$ cat src/rtl/mac_job_sequencer.sv
// mac_job_sequencer
//   Drains a small FIFO of (A,B) operand pairs onto an AXI4-Lite master
//   command port. Each job is written as reg1=A, reg2=B, reg0=1 (start).
//   A pending clear request is written as reg0=2, then reg0=0, and is
//   serviced ahead of any queued job.
//
//   Optional feature macro: MAC_SEQ_READBACK_EN
//     defined   : after the start write, reg3 is read back and presented on
//                 res_data with a one-cycle res_valid pulse.
//     undefined : no readback; cmd_rd, res_valid and res_data are tied 0.
//
// Ports
//   ACLK, ARESET          clock, synchronous active-high reset
//   job_valid/job_ready   operand push handshake, job_a / job_b operands
//   clr_req               one-cycle clear request, merged while pending
//   cmd_wr / cmd_rd       one-cycle command triggers to the master
//   cmd_addr / cmd_wdata  register index and write data, held until cmd_done
//   cmd_done / cmd_rdata  master completion pulse and read data
//   res_valid / res_data  accumulator readback
//   busy                  sequencer not idle
//   err                   sticky command timeout flag
//
// State   | meaning
// IDLE    | waiting for a clear request or a queued job
// CLR1    | writing reg0=2 (clear accumulator)
// CLR0    | writing reg0=0 (release clear)
// WR_A    | writing reg1=A
// WR_B    | writing reg2=B
// GO      | writing reg0=1 (start MAC)
// RD_ACC  | reading reg3 (accumulator), readback builds only

module mac_job_sequencer #(
    parameter int DATA_WIDTH     = 32,
    parameter int ADDRESS        = 32,
    parameter int FIFO_DEPTH     = 4,
    parameter int TIMEOUT_CYCLES = 64
) (
    input  logic                  ACLK,
    input  logic                  ARESET,
    input  logic                  job_valid,
    output logic                  job_ready,
    input  logic [DATA_WIDTH-1:0] job_a,
    input  logic [DATA_WIDTH-1:0] job_b,
    input  logic                  clr_req,
    output logic                  cmd_wr,
    output logic                  cmd_rd,
    output logic [ADDRESS-1:0]    cmd_addr,
    output logic [DATA_WIDTH-1:0] cmd_wdata,
    input  logic                  cmd_done,
    input  logic [DATA_WIDTH-1:0] cmd_rdata,
    output logic                  res_valid,
    output logic [DATA_WIDTH-1:0] res_data,
    output logic                  busy,
    output logic                  err
);

    localparam int PTR_W = $clog2(FIFO_DEPTH);
    localparam int CNT_W = PTR_W + 1;
    localparam int TMO_W = $clog2(TIMEOUT_CYCLES + 1);

    typedef enum logic [2:0] {
        S_IDLE, S_CLR1, S_CLR0, S_WR_A, S_WR_B, S_GO, S_RD_ACC
    } state_t;

    state_t                state_q, state_d;
    logic                  cmd_wr_q, cmd_wr_d;
    logic                  cmd_rd_q, cmd_rd_d;
    logic [ADDRESS-1:0]    cmd_addr_q, cmd_addr_d;
    logic [DATA_WIDTH-1:0] cmd_wdata_q, cmd_wdata_d;
    logic [DATA_WIDTH-1:0] op_b_q, op_b_d;
    logic [TMO_W-1:0]      tmo_q, tmo_d;
    logic                  err_q, err_d;
    logic                  clr_pend_q, clr_pend_d;
    logic [PTR_W-1:0]      wr_ptr_q, wr_ptr_d;
    logic [PTR_W-1:0]      rd_ptr_q, rd_ptr_d;
    logic [CNT_W-1:0]      count_q, count_d;
    logic [DATA_WIDTH-1:0] fifo_a_q [FIFO_DEPTH];
    logic [DATA_WIDTH-1:0] fifo_b_q [FIFO_DEPTH];

    logic fifo_empty, fifo_full, push, pop, waiting, done_ok, tmo_hit;

    assign fifo_empty = (count_q == '0);
    assign fifo_full  = (count_q == CNT_W'(FIFO_DEPTH));
    // A job is launched from IDLE only when no clear is pending.
    assign pop        = (state_q == S_IDLE) && !clr_pend_q && !fifo_empty;
    // When full, a same-cycle pop frees the slot being written.
    assign job_ready  = !fifo_full || pop;
    assign push       = job_valid && job_ready;

    // The pulse cycle itself is not a wait cycle; cmd_done there is ignored.
    assign waiting = (state_q != S_IDLE) && !cmd_wr_q && !cmd_rd_q;
    assign done_ok = waiting && cmd_done;
    assign tmo_hit = waiting && !cmd_done && (tmo_q == TMO_W'(1));

    always_ff @(posedge ACLK) begin
        if (push) begin
            fifo_a_q[wr_ptr_q] <= job_a;
            fifo_b_q[wr_ptr_q] <= job_b;
        end
    end

    always_comb begin
        wr_ptr_d = push ? wr_ptr_q + PTR_W'(1) : wr_ptr_q;
        rd_ptr_d = pop  ? rd_ptr_q + PTR_W'(1) : rd_ptr_q;
        unique case ({push, pop})
            2'b10:   count_d = count_q + CNT_W'(1);
            2'b01:   count_d = count_q - CNT_W'(1);
            default: count_d = count_q;
        endcase
    end

`ifdef MAC_SEQ_READBACK_EN
    logic                  res_valid_q, res_valid_d;
    logic [DATA_WIDTH-1:0] res_data_q, res_data_d;
`else
    logic unused_rdata;
    assign unused_rdata = ^cmd_rdata;
`endif

    always_comb begin
        state_d     = state_q;
        cmd_wr_d    = 1'b0;
        cmd_rd_d    = 1'b0;
        cmd_addr_d  = cmd_addr_q;
        cmd_wdata_d = cmd_wdata_q;
        op_b_d      = op_b_q;
        err_d       = err_q;
        clr_pend_d  = clr_pend_q;
`ifdef MAC_SEQ_READBACK_EN
        res_valid_d = 1'b0;
        res_data_d  = res_data_q;
`endif
        unique case (state_q)
            S_IDLE: begin
                if (clr_pend_q) begin
                    state_d     = S_CLR1;
                    clr_pend_d  = 1'b0;
                    cmd_wr_d    = 1'b1;
                    cmd_addr_d  = ADDRESS'(0);
                    cmd_wdata_d = DATA_WIDTH'(2);
                end else if (!fifo_empty) begin
                    state_d     = S_WR_A;
                    op_b_d      = fifo_b_q[rd_ptr_q];
                    cmd_wr_d    = 1'b1;
                    cmd_addr_d  = ADDRESS'(1);
                    cmd_wdata_d = fifo_a_q[rd_ptr_q];
                end
            end
            S_CLR1: if (done_ok) begin
                state_d     = S_CLR0;
                cmd_wr_d    = 1'b1;
                cmd_addr_d  = ADDRESS'(0);
                cmd_wdata_d = DATA_WIDTH'(0);
            end
            S_CLR0: if (done_ok) state_d = S_IDLE;
            S_WR_A: if (done_ok) begin
                state_d     = S_WR_B;
                cmd_wr_d    = 1'b1;
                cmd_addr_d  = ADDRESS'(2);
                cmd_wdata_d = op_b_q;
            end
            S_WR_B: if (done_ok) begin
                state_d     = S_GO;
                cmd_wr_d    = 1'b1;
                cmd_addr_d  = ADDRESS'(0);
                cmd_wdata_d = DATA_WIDTH'(1);
            end
            S_GO: if (done_ok) begin
`ifdef MAC_SEQ_READBACK_EN
                state_d     = S_RD_ACC;
                cmd_rd_d    = 1'b1;
                cmd_addr_d  = ADDRESS'(3);
                cmd_wdata_d = '0;
`else
                state_d     = S_IDLE;
`endif
            end
            S_RD_ACC: if (done_ok) begin
                state_d = S_IDLE;
`ifdef MAC_SEQ_READBACK_EN
                res_valid_d = 1'b1;
                res_data_d  = cmd_rdata;
`endif
            end
            default: state_d = S_IDLE;
        endcase

        // Abort drops the in-flight job or clear; queued jobs stay in the FIFO.
        if (tmo_hit) begin
            state_d = S_IDLE;
            err_d   = 1'b1;
        end

        // Merge after the launch so a request landing on the CLR1 entry is kept.
        if (clr_req) clr_pend_d = 1'b1;

        if (cmd_wr_d || cmd_rd_d)       tmo_d = TMO_W'(TIMEOUT_CYCLES);
        else if (waiting && tmo_q != '0) tmo_d = tmo_q - TMO_W'(1);
        else                             tmo_d = tmo_q;
    end

    always_ff @(posedge ACLK) begin
        if (ARESET) begin
            state_q     <= S_IDLE;
            cmd_wr_q    <= 1'b0;
            cmd_rd_q    <= 1'b0;
            cmd_addr_q  <= '0;
            cmd_wdata_q <= '0;
            op_b_q      <= '0;
            tmo_q       <= '0;
            err_q       <= 1'b0;
            clr_pend_q  <= 1'b0;
            wr_ptr_q    <= '0;
            rd_ptr_q    <= '0;
            count_q     <= '0;
`ifdef MAC_SEQ_READBACK_EN
            res_valid_q <= 1'b0;
            res_data_q  <= '0;
`endif
        end else begin
            state_q     <= state_d;
            cmd_wr_q    <= cmd_wr_d;
            cmd_rd_q    <= cmd_rd_d;
            cmd_addr_q  <= cmd_addr_d;
            cmd_wdata_q <= cmd_wdata_d;
            op_b_q      <= op_b_d;
            tmo_q       <= tmo_d;
            err_q       <= err_d;
            clr_pend_q  <= clr_pend_d;
            wr_ptr_q    <= wr_ptr_d;
            rd_ptr_q    <= rd_ptr_d;
            count_q     <= count_d;
`ifdef MAC_SEQ_READBACK_EN
            res_valid_q <= res_valid_d;
            res_data_q  <= res_data_d;
`endif
        end
    end

    assign cmd_wr    = cmd_wr_q;
    assign cmd_addr  = cmd_addr_q;
    assign cmd_wdata = cmd_wdata_q;
    assign busy      = (state_q != S_IDLE);
    assign err       = err_q;
`ifdef MAC_SEQ_READBACK_EN
    assign cmd_rd    = cmd_rd_q;
    assign res_valid = res_valid_q;
    assign res_data  = res_data_q;
`else
    assign cmd_rd    = 1'b0;
    assign res_valid = 1'b0;
    assign res_data  = '0;
`endif

endmodule

$ cat config.mk
export PLATFORM = asap7
export DESIGN_NAME = mac_job_sequencer
export DESIGN_NICKNAME = d
export VERILOG_FILES = /design/src/rtl/mac_job_sequencer.sv
export SDC_FILE = /design/constraint.sdc
export NUM_CORES = 1
export LEC_CHECK = 0
export BUFFER_PORTS_ARGS = -buffer_cell BUFx4_ASAP7_75t_R
export CORE_MARGIN = 2.5
export CORE_UTILIZATION = 55
export CORNER = BC
export CTS_CLUSTER_SIZE = 16
export DETAILED_ROUTE_END_ITERATION = 6
export GPL_ROUTABILITY_DRIVEN = 0
export PLACE_DENSITY = 0.85
export SKIP_CTS_REPAIR_TIMING = 1
export SLEW_MARGIN = 30
export SYNTH_ARGS = -nofsm -noshare
export SYNTH_HDL_FRONTEND = slang
export SYNTH_SLANG_ARGS = --single-unit
$ cat constraint.sdc
# times in ps, capacitances in fF
create_clock -name ACLK -period 395 [get_ports ACLK]
set_clock_uncertainty 20 [all_clocks]
set_input_delay 19.75 -clock ACLK [delete_from_list [all_inputs] [get_ports ACLK]]
set_output_delay 19.75 -clock ACLK [all_outputs]
set_load 10 [all_outputs]
==> results of run 1 <==
state kept, by name, indices dropped and copies added, names as in the netlist, named ones only:
signal,flops
wr_ptr_q,2
tmo_q,7
count_q,3
rd_ptr_q,2
cmd_wdata,32
clr_pend_q,1
state_q,3
cmd_addr,2
fifo_b_q,128
op_b_q,32
cmd_wr,1
fifo_a_q,128
err,1
metrics by stage:
stage	hold WS [ps]	cells	setup slack, ps
6_report	-20.1	2385	61.7
5_1_grt	-25.5	2385	68.6
4_1_cts	-58.6	1987	87.3
3_5_place_dp	23.1	1921	84.8
3_3_place_gp	22.9	1919	89.0
2_1_floorplan	3.33	1834	151
placed cells by master (no fill, tap or decap), types with 2 or more instances in the layout:
master,n
BUFx2,416
DFFHQNx1,342
NOR2x1,260
INVx1,180
AO21x2,168
AO21x1,157
BUFx4,111
NAND2x1,107
OA211x2,101
TIELOx1,64
AND3x1,43
OR3x1,35
AO22x1,34
OR2x2,34
BUFx8,34
AO32x1,32
OAI21x1,31
BUFx6f,14
BUFx3,14
AND2x2,11
OA21x2,9
AOI21x1,6
XNOR2x2,6
BUFx4f,6
AND3x4,4
INVx3,3
NAND3x1,2
AOI22x1,2
AND5x1,2
AND4x1,2
worst max-delay path: stages (launching register included):
cell and delay, ps:
DFFHQNx1 62, AND4x2 38, OA31x2 32, AND3x4 44
BUFx3 43, NOR2x1 12, AO21x1 16, BUFx2 13
worst max-delay path by stage:
stage	slack, ps	cells past startpoint	endpoint
floorplan	151	6	tmo_q[3]
global placement	89	5	cmd_wdata[24]
detailed placement	85	6	cmd_wdata[0]
CTS	87	5	cmd_wdata[2]
global route	69	7	fifo_b_q[1][1]
finish	62	7	fifo_b_q[1][0]
routing by layer:
metal	routed length (um)	share of wire, %
M7	0	0
M6	0	0
M5	172	3.5
M4	588	12
M3	2390	49
M2	1720	35
cell type report:
cell class,count,share of cell area [%]
Clock buffer,63,3.14
Clock inverter,3,0.0811
Inverter,180,2.92
Multi-Input combinational cell,1051,38.0
Sequential cell,344,37.2
Tap cell,148,1.60
Tie cell,64,1.04
Timing Repair Buffer,532,16.0
power groups by stage:
stage                     Sequential [uW]  Clock [uW]  Combinational [uW]
after floorplan                      2900           0                2520
after global routing                 2950        1020                3120
after detailed placement             2960           0                2760
after CTS                            2910         979                2770
final                                2910         974                3010
after global placement               2940           0                2710
kinds of logic (layout without fill, tap and decap cells):
family / count (synthesis) / count (layout)
AO/OA/AOI/OAI: 542 / 542
XOR/XNOR: 7 / 7
buffers and inverters: 375 / 778
flip-flops: 344 / 344
other: 1 / 64
AND/OR/NAND/NOR: 502 / 502
==> results.ini, run 1 <==
[power_and_ir_drop]
share_seq_of_total_power_pct = 42.3
p_int_uw = 4580
p_comb_share_pct = 43.6
swShare_pct = 33.6
leakagePower_uw = 0.161
switchingPower_uw = 2320
clockPowerShare_pct = 14.1
vdd_drop_max_v = 0.00913
finalPower_uw = 6890
power_density_nw_per_um2 = 25600

[synth]
synth_compound_area_share_pct = 24.7
synth_fa_ha_area_share_pct = 0
yosys.area.top_type = DFFHQNx1
synthCells = 1771
synth-xor-area-share_pct = 0.489
ys_types = 34
synth_top_area_share_pct = 43.7
seq_area_frac_synth_pct = 43.7
synth_commonest_cells = DFFHQNx1, NOR2x1, INVx1
synth-simple-area-share_pct = 19.3
synth_area_um2 = 230
synthFlopType = DFFHQNx1
synth_seq_cells = 344
synth_comb_area_leader = compound AO/OA/AOI/OAI gates
synth_warnings = 1
avgSynthCellArea_um2 = 0.130
synth_area_leaders = DFFHQNx1, NOR2x1, AO21x2
synth_most_common_cell = DFFHQNx1
synth-async-reset-ratio_pct = 0

[setup_path]
reg2reg_from = state_q[0]
startpoint = state_q[0]
rrSetupSlack_ps = 62
worst_ep_required_time_ps = 443
crit_type = reg -> reg
cp-start-kind = flop
cp-end-kind = flop
critical_path.reg2reg.endpoint = fifo_b_q[1][0]
cp_max_fo = 52
crit_arrival_ps = 382
rr_worst_depth = 7

[cells_and_area]
layout-drive-gt1-share_pct = 41.8
antenna_cells = 0
final_area_um2 = 270
fin_nets = 2313
regArea_um2 = 100
final_util_pct = 66.3
multi_input_area_um2 = 103
area_growth_pct = 17.4
num-fill-cells = 1946

[global_routing]
grt-ovfl-total = 0
grt.m3_usage_pct = 16.2
grt_pass1_vias = 13464
grt_max_degree = 96
top_usage_layer = M2
m4_usage_pct = 3.38
m2_usage_pct = 18.2
grt_pass1_wl_um = 7100
grtUsageTotal_pct = 8.34

[clock_tree]
cts.path.max_buffers = 3
cts_root_buffer = BUFx4
htreeDepth = 2
clk_pin_slew_ps = 12
cts_buffers = 39
cts_sinks = 344
cts_tree = built
clock_latency_ps = 75

[min_path]
hold_class = in -> reg
hold_path_end = wr_ptr_q[1]
min_path_cells = 4
hold_start = job_valid

[die]
die_x_um = 25.4
start_util_pct = 56.5
die_h_um = 25.4
ios = 203
die-area_um2 = 647
core_um2 = 407
rows = 74

[drt]
wl_um = 4880
wl_per_cell_um = 2.05
route.detailed.drc = 0
first_iter_violations = 384
vias = 16510
dr.pass1.iters = 4
final_antenna_net_count = 0
viasPerCell = 6.92

[timing]
fmax_ghz = 3.00
slew_viol_final = 0
whs_ps = -20.1
max-slew-margin-rel_pct = 45.5
rsz0062_at_grt = false
worstMarginPinSlew_ps = 174
finalCriticalPeriod_ps = 333
finalCritPeriodShare_pct = 84.4
hold_viol = 6
finalSetupTns_ps = 0
setup_violations = 0

[place]
io_buffers = 106
dpl_cell_area_um2 = 232
hpwl_um = 3200

[status]
failed_checks = negative hold slack
status = finished with violations

[run]
maxCapViolCount = 0

No activity file was read; power rests on OpenSTA's default activity.
==> inputs of run 2 (changes only) <==
==> constraint.sdc (replaced) <==
# times in ps, capacitances in fF
create_clock -name ACLK -period 331 [get_ports ACLK]
set_clock_uncertainty 20 [all_clocks]
set_input_delay 16.55 -clock ACLK [delete_from_list [all_inputs] [get_ports ACLK]]
set_output_delay 16.55 -clock ACLK [all_outputs]
set_load 10 [all_outputs]
==> run 2 against run 1 <==
  * Critical endpoint is now fifo_a_q[0][27]
  * Count of clock-buffer cells in the layout decreased by 3
  * Cell count increased by 0.25%
  * The flow still finishes with violations (negative hold slack)
  * Flip-flop and latch count unchanged
  * Critical path type unchanged
  * Hold slack got worse by 2.5 ps
  * Routed wire length increased by 0.80%
  * Global-route usage about the same
  * Non-clock buffer count increased by 10
  * Clock power increased by 17%
  * Largest cell class unchanged
  * Critical path depth unchanged
  * Via count increased by 0.58%
==> results.ini, run 2 (synthesis results as in run 1) <==
[cells_and_area]
most-common-layout-cells = BUFx2, DFFHQNx1, NOR2x1
layout-drive-gt1-share_pct = 42.0
fin_nets = 2323
stdcell_count = 2391
final_common_cell = BUFx2
antenna_cells = 0
reg.largest.list = fifo_a_q: 128 flops, fifo_b_q: 128 flops
area_growth_pct = 17.7

[drt]
final_antenna_net_count = 0
wl_per_cell_um = 2.06
route.detailed.drc = 0
m4_length_um = 617
route.m3.wl_um = 2400
wl_um = 4920
viasPerCell = 6.94
dr.pass1.iters = 4
first_iter_violations = 469
vias = 16605
m2Wirelength_um = 1730

[status]
status = finished with violations
failed_checks = negative hold slack

[setup_path]
crit_end = fifo_a_q[0][27]
crit_slowest_cell = DFFHQNx1
reg2reg_from = state_q[1]
rrSetupSlack_ps = 28
startpoint = state_q[1]
crit_arrival_ps = 349
path_cells = AND4x2, OA31x2, AND3x4, BUFx6f, NOR2x1, AO21x1, BUFx2
critical_path.reg2reg.endpoint = fifo_a_q[0][27]
cp-end-kind = flop
crit_type = reg -> reg
rr_worst_depth = 7
max_stage_delay_ps = 56
cp-start-kind = flop
worst_ep_required_time_ps = 377
cp_max_fo = 60

[timing]
finalSetupTns_ps = 0
rsz0062_at_grt = false
slew_viol_final = 0
setup_violations = 0
fmax_ghz = 3.30
hold_viol = 6
max-slew-margin-rel_pct = 47.7
worstMarginPinSlew_ps = 167
finalCriticalPeriod_ps = 303
finalCritPeriodShare_pct = 91.4
whs_ps = -22.6

[global_routing]
grt_max_degree = 66
grt_pass1_vias = 13253
grt_pass1_wl_um = 7100
grtUsageTotal_pct = 8.35
grt-ovfl-total = 0

[clock_tree]
cts_tree = built
clock_latency_ps = 73
htreeDepth = 2
cts_root_buffer = BUFx4
cts_buffers = 39
cts_sinks = 344
cts.path.max_buffers = 3
clk_pin_slew_ps = 12

[power_and_ir_drop]
leakagePower_uw = 0.162
finalPower_uw = 8200
power_density_nw_per_um2 = 30400
vdd_drop_max_v = 0.0121

[die]
die_x_um = 25.4
ios = 203
die-area_um2 = 647
core_um2 = 407
start_util_pct = 56.5
rows = 74
die_h_um = 25.4

[place]
dpl.cell_count = 1930
io_buffers = 106
hpwl_um = 3170

[min_path]
hold_class = in -> reg

[run]
maxCapViolCount = 0

[run 2: worst min path at each step]
stage          cells past startpoint  slack [ps]         endpoint       from
4_1_cts                            2         -60  fifo_a_q[1][15]  job_a[15]
2_1_floorplan                      1         0.1   fifo_a_q[1][0]   job_a[0]
6_report                           4         -23      wr_ptr_q[1]  job_valid
3_5_place_dp                       2          20  fifo_b_q[1][23]  job_b[23]
3_3_place_gp                       2          20  fifo_b_q[2][31]  job_b[31]
5_1_grt                            4         -27      wr_ptr_q[1]  job_valid
[run 2: power breakdown]
part	leakage (uW)	switching, uW	internal, uW
clock	0.00683	540	602
sequential	0.0537	536	2930
combinational	0.102	1680	1910
total	0.162	2760	5450
[run 2: area by class of cell]
| cell class | count | area (um^2) |
|---|---|---|
| fill | 1897 | 136 |
| tie | 64 | 2.80 |
| multi-input combinational | 1051 | 103 |
| timing repair buffer | 542 | 44.0 |
| tap | 148 | 4.32 |
| inverter | 180 | 7.87 |
| clock buffer | 60 | 8.25 |
| clock inverter | 2 | 0.146 |
| sequential | 344 | 100 |
[run 2: per-stage QoR]
stage / hold slack (ps) / area [um^2] / utilization, % / worst slack (ps)
after floorplan: 0.128 / 232 / - / 87.1
after global placement: 19.7 / 233 / 57.2 / 54.6
after detailed placement: 19.8 / 233 / 57.2 / 51.3
after CTS: -59.5 / 241 / 59.3 / 38.3
after global routing: -26.8 / 270 / 66.4 / 30.4
final: -22.6 / 270 / 66.4 / 28.3
[run 2: worst max-delay path: cells and delay by family (launching register included)]
kind,cells,cell delay (ps)
flops,1,56
simple gates,3,81
compound gates,2,52
buf+inv,2,35
[run 2: layer usage]
| layer | part of all wire [%] | vias to the layer above | global-route usage [%] |
|---|---|---|---|
| M4 | 13 | 161 | 3.36 |
| M6 | 0 | 0 | 0 |
| M3 | 49 | 1063 | 16.2 |
| M1 | - | 6637 | - |
| M5 | 3.6 | 0 | 2.98 |
| M7 | 0 | - | 0 |
| M2 | 35 | 8744 | 18.3 |
==> inputs of run 3 (changes only) <==
--- a/config.mk
+++ b/config.mk
@@ -9,12 +9,15 @@
 export CORE_MARGIN = 2.5
 export CORE_UTILIZATION = 55
 export CORNER = BC
+export CTS_BUF_LIST = BUFx8_ASAP7_75t_R
 export CTS_CLUSTER_SIZE = 16
 export DETAILED_ROUTE_END_ITERATION = 6
 export GPL_ROUTABILITY_DRIVEN = 0
+export GPL_TIMING_DRIVEN = 1
 export PLACE_DENSITY = 0.85
 export SKIP_CTS_REPAIR_TIMING = 1
 export SLEW_MARGIN = 30
 export SYNTH_ARGS = -nofsm -noshare
 export SYNTH_HDL_FRONTEND = slang
 export SYNTH_SLANG_ARGS = --single-unit
+export TNS_END_PERCENT = 5
==> run 3 against run 2 <==
  * The run now ends clean
  * First-iteration DRC count up 1.3%
  * Combinational power about the same
  * Sequential share of layout area up 0.63 points
  * Cell area down 1.7%
  * Global-route usage about the same
  * Setup slack better by 3.9 ps
  * Core utilization down 1.1 points
  * Critical path type unchanged
  * Critical endpoint unchanged
  * Largest cell class unchanged
  * Largest power group unchanged
  * Highest routed layer unchanged
==> results.ini, run 3 (synthesis results as in run 1) <==
[status]
status = completed

[power_and_ir_drop]
leakagePower_uw = 0.160
vdd_drop_max_v = 0.0122
power_density_nw_per_um2 = 30900

[clock_tree]
cts_root_buffer = BUFx8
htreeDepth = 2
cts.path.max_buffers = 3
cts_tree = built
clk_pin_slew_ps = 11
clock_latency_ps = 64
cts_sinks = 344
cts_buffers = 39

[setup_path]
rrSetupSlack_ps = 32
path_cells = AND4x2, OA31x2, AND3x4, BUFx6f, NOR2x1, AO21x1, BUFx2
crit_type = reg -> reg
critical_path.reg2reg.endpoint = fifo_a_q[0][27]
crit_end = fifo_a_q[0][27]
startpoint = state_q[1]
reg2reg_from = state_q[1]
worst_ep_required_time_ps = 368
cp-start-kind = flop
cp-end-kind = flop
cp_max_fo = 60
rr_worst_depth = 7
crit_slowest_cell = DFFHQNx1
max_stage_delay_ps = 57
crit_arrival_ps = 335

[cells_and_area]
final_common_cell = DFFHQNx1
layout-drive-gt1-share_pct = 39.5
area_growth_pct = 15.7
final_area_um2 = 266
antenna_cells = 0
num-fill-cells = 1912
reg.largest.list = fifo_a_q: 128 flops, fifo_b_q: 128 flops
most-common-layout-cells = DFFHQNx1, BUFx2, NOR2x1
fin_nets = 2257

[timing]
setup_violations = 0
worstMarginPinSlew_ps = 166
hold_viol = 0
rsz0062_at_grt = false
max-slew-margin-rel_pct = 48.1
finalCriticalPeriod_ps = 299
finalSetupTns_ps = 0
finalCritPeriodShare_pct = 90.3
slew_viol_final = 0
fmax_ghz = 3.35

[die]
die_h_um = 25.4
rows = 74
start_util_pct = 56.5
core_um2 = 407
die_x_um = 25.4
die-area_um2 = 647
ios = 203

[drt]
dr.pass1.iters = 4
route.detailed.drc = 0
viasPerCell = 7.03
wl_um = 4860
wl_per_cell_um = 2.09
first_iter_violations = 475
vias = 16339
final_antenna_net_count = 0

[place]
io_buffers = 106
hpwl_um = 3170
dpl_cell_area_um2 = 233

[run]
maxCapViolCount = 0

[global_routing]
grt_max_degree = 66
grtUsageTotal_pct = 8.34
grt-ovfl-total = 0
grt_pass1_vias = 13279
grt_pass1_wl_um = 7090

[min_path]
hold_class = in -> reg

[run 3: per-stage QoR]
step | util, % | setup WS [ps] | cells | power (uW) | hold slack, ps
6_report | 65.3 | 32.3 | 2325 | 8200 | 2.21
5_1_grt | 65.3 | 35.3 | 2325 | 8450 | 0.405
4_1_cts | 59.4 | 48.6 | 1992 | 7950 | -49.5
3_5_place_dp | 57.2 | 51.3 | 1930 | 6810 | 19.8
3_3_place_gp | 57.2 | 54.6 | 1930 | 6770 | 19.7
2_1_floorplan | - | 87.1 | 1834 | 6470 | 0.128
[run 3: area by class of cell]
cell class              instances  area (um^2)  area share, %
multi-input cells            1051          103           38.6
flip-flops and latches        344          100           37.8
repair buffers                476         39.1           14.7
clock buffers                  45         7.87           2.96
inverters                     180         7.87           2.96
well taps                     148         4.32           1.62
tie cells                      64         2.80           1.05
clock inverters                17        0.802          0.302
[run 3: per-layer routing]
layer	GRT usage [%]	vias up	wire length [um]
M6	0	0	0
M3	16.1	988	2350
M1	-	6505	-
M4	3.28	181	583
M5	3.08	0	208
M7	0	-	0
M2	18.3	8665	1720
[run 3: where the power goes]
group | internal [uW] | switching [uW]
Combinational | 1900 | 1670
Sequential | 2930 | 535
Clock | 625 | 539
Total | 5460 | 2750
[run 3: worst max-delay path: cells and delay by family (launching register included)]
| kind | cells | cell delay (ps) |
|---|---|---|
| buffers and inverters | 2 | 35 |
| flip-flops | 1 | 57 |
| AO/OA/AOI/OAI | 2 | 52 |
| AND/OR/NAND/NOR | 3 | 81 |
[run 3: how the worst min path moves through the flow]
stage,from,to,slack [ps],cells after the start
after floorplan,job_a[0],fifo_a_q[1][0],0.1,1
after global placement,job_b[31],fifo_b_q[2][31],20,2
after detailed placement,job_b[23],fifo_b_q[1][23],20,2
after CTS,job_a[15],fifo_a_q[1][15],-50,2
after global routing,ARESET,state_q[0],0.4,6
final,ARESET,cmd_wr,2,6
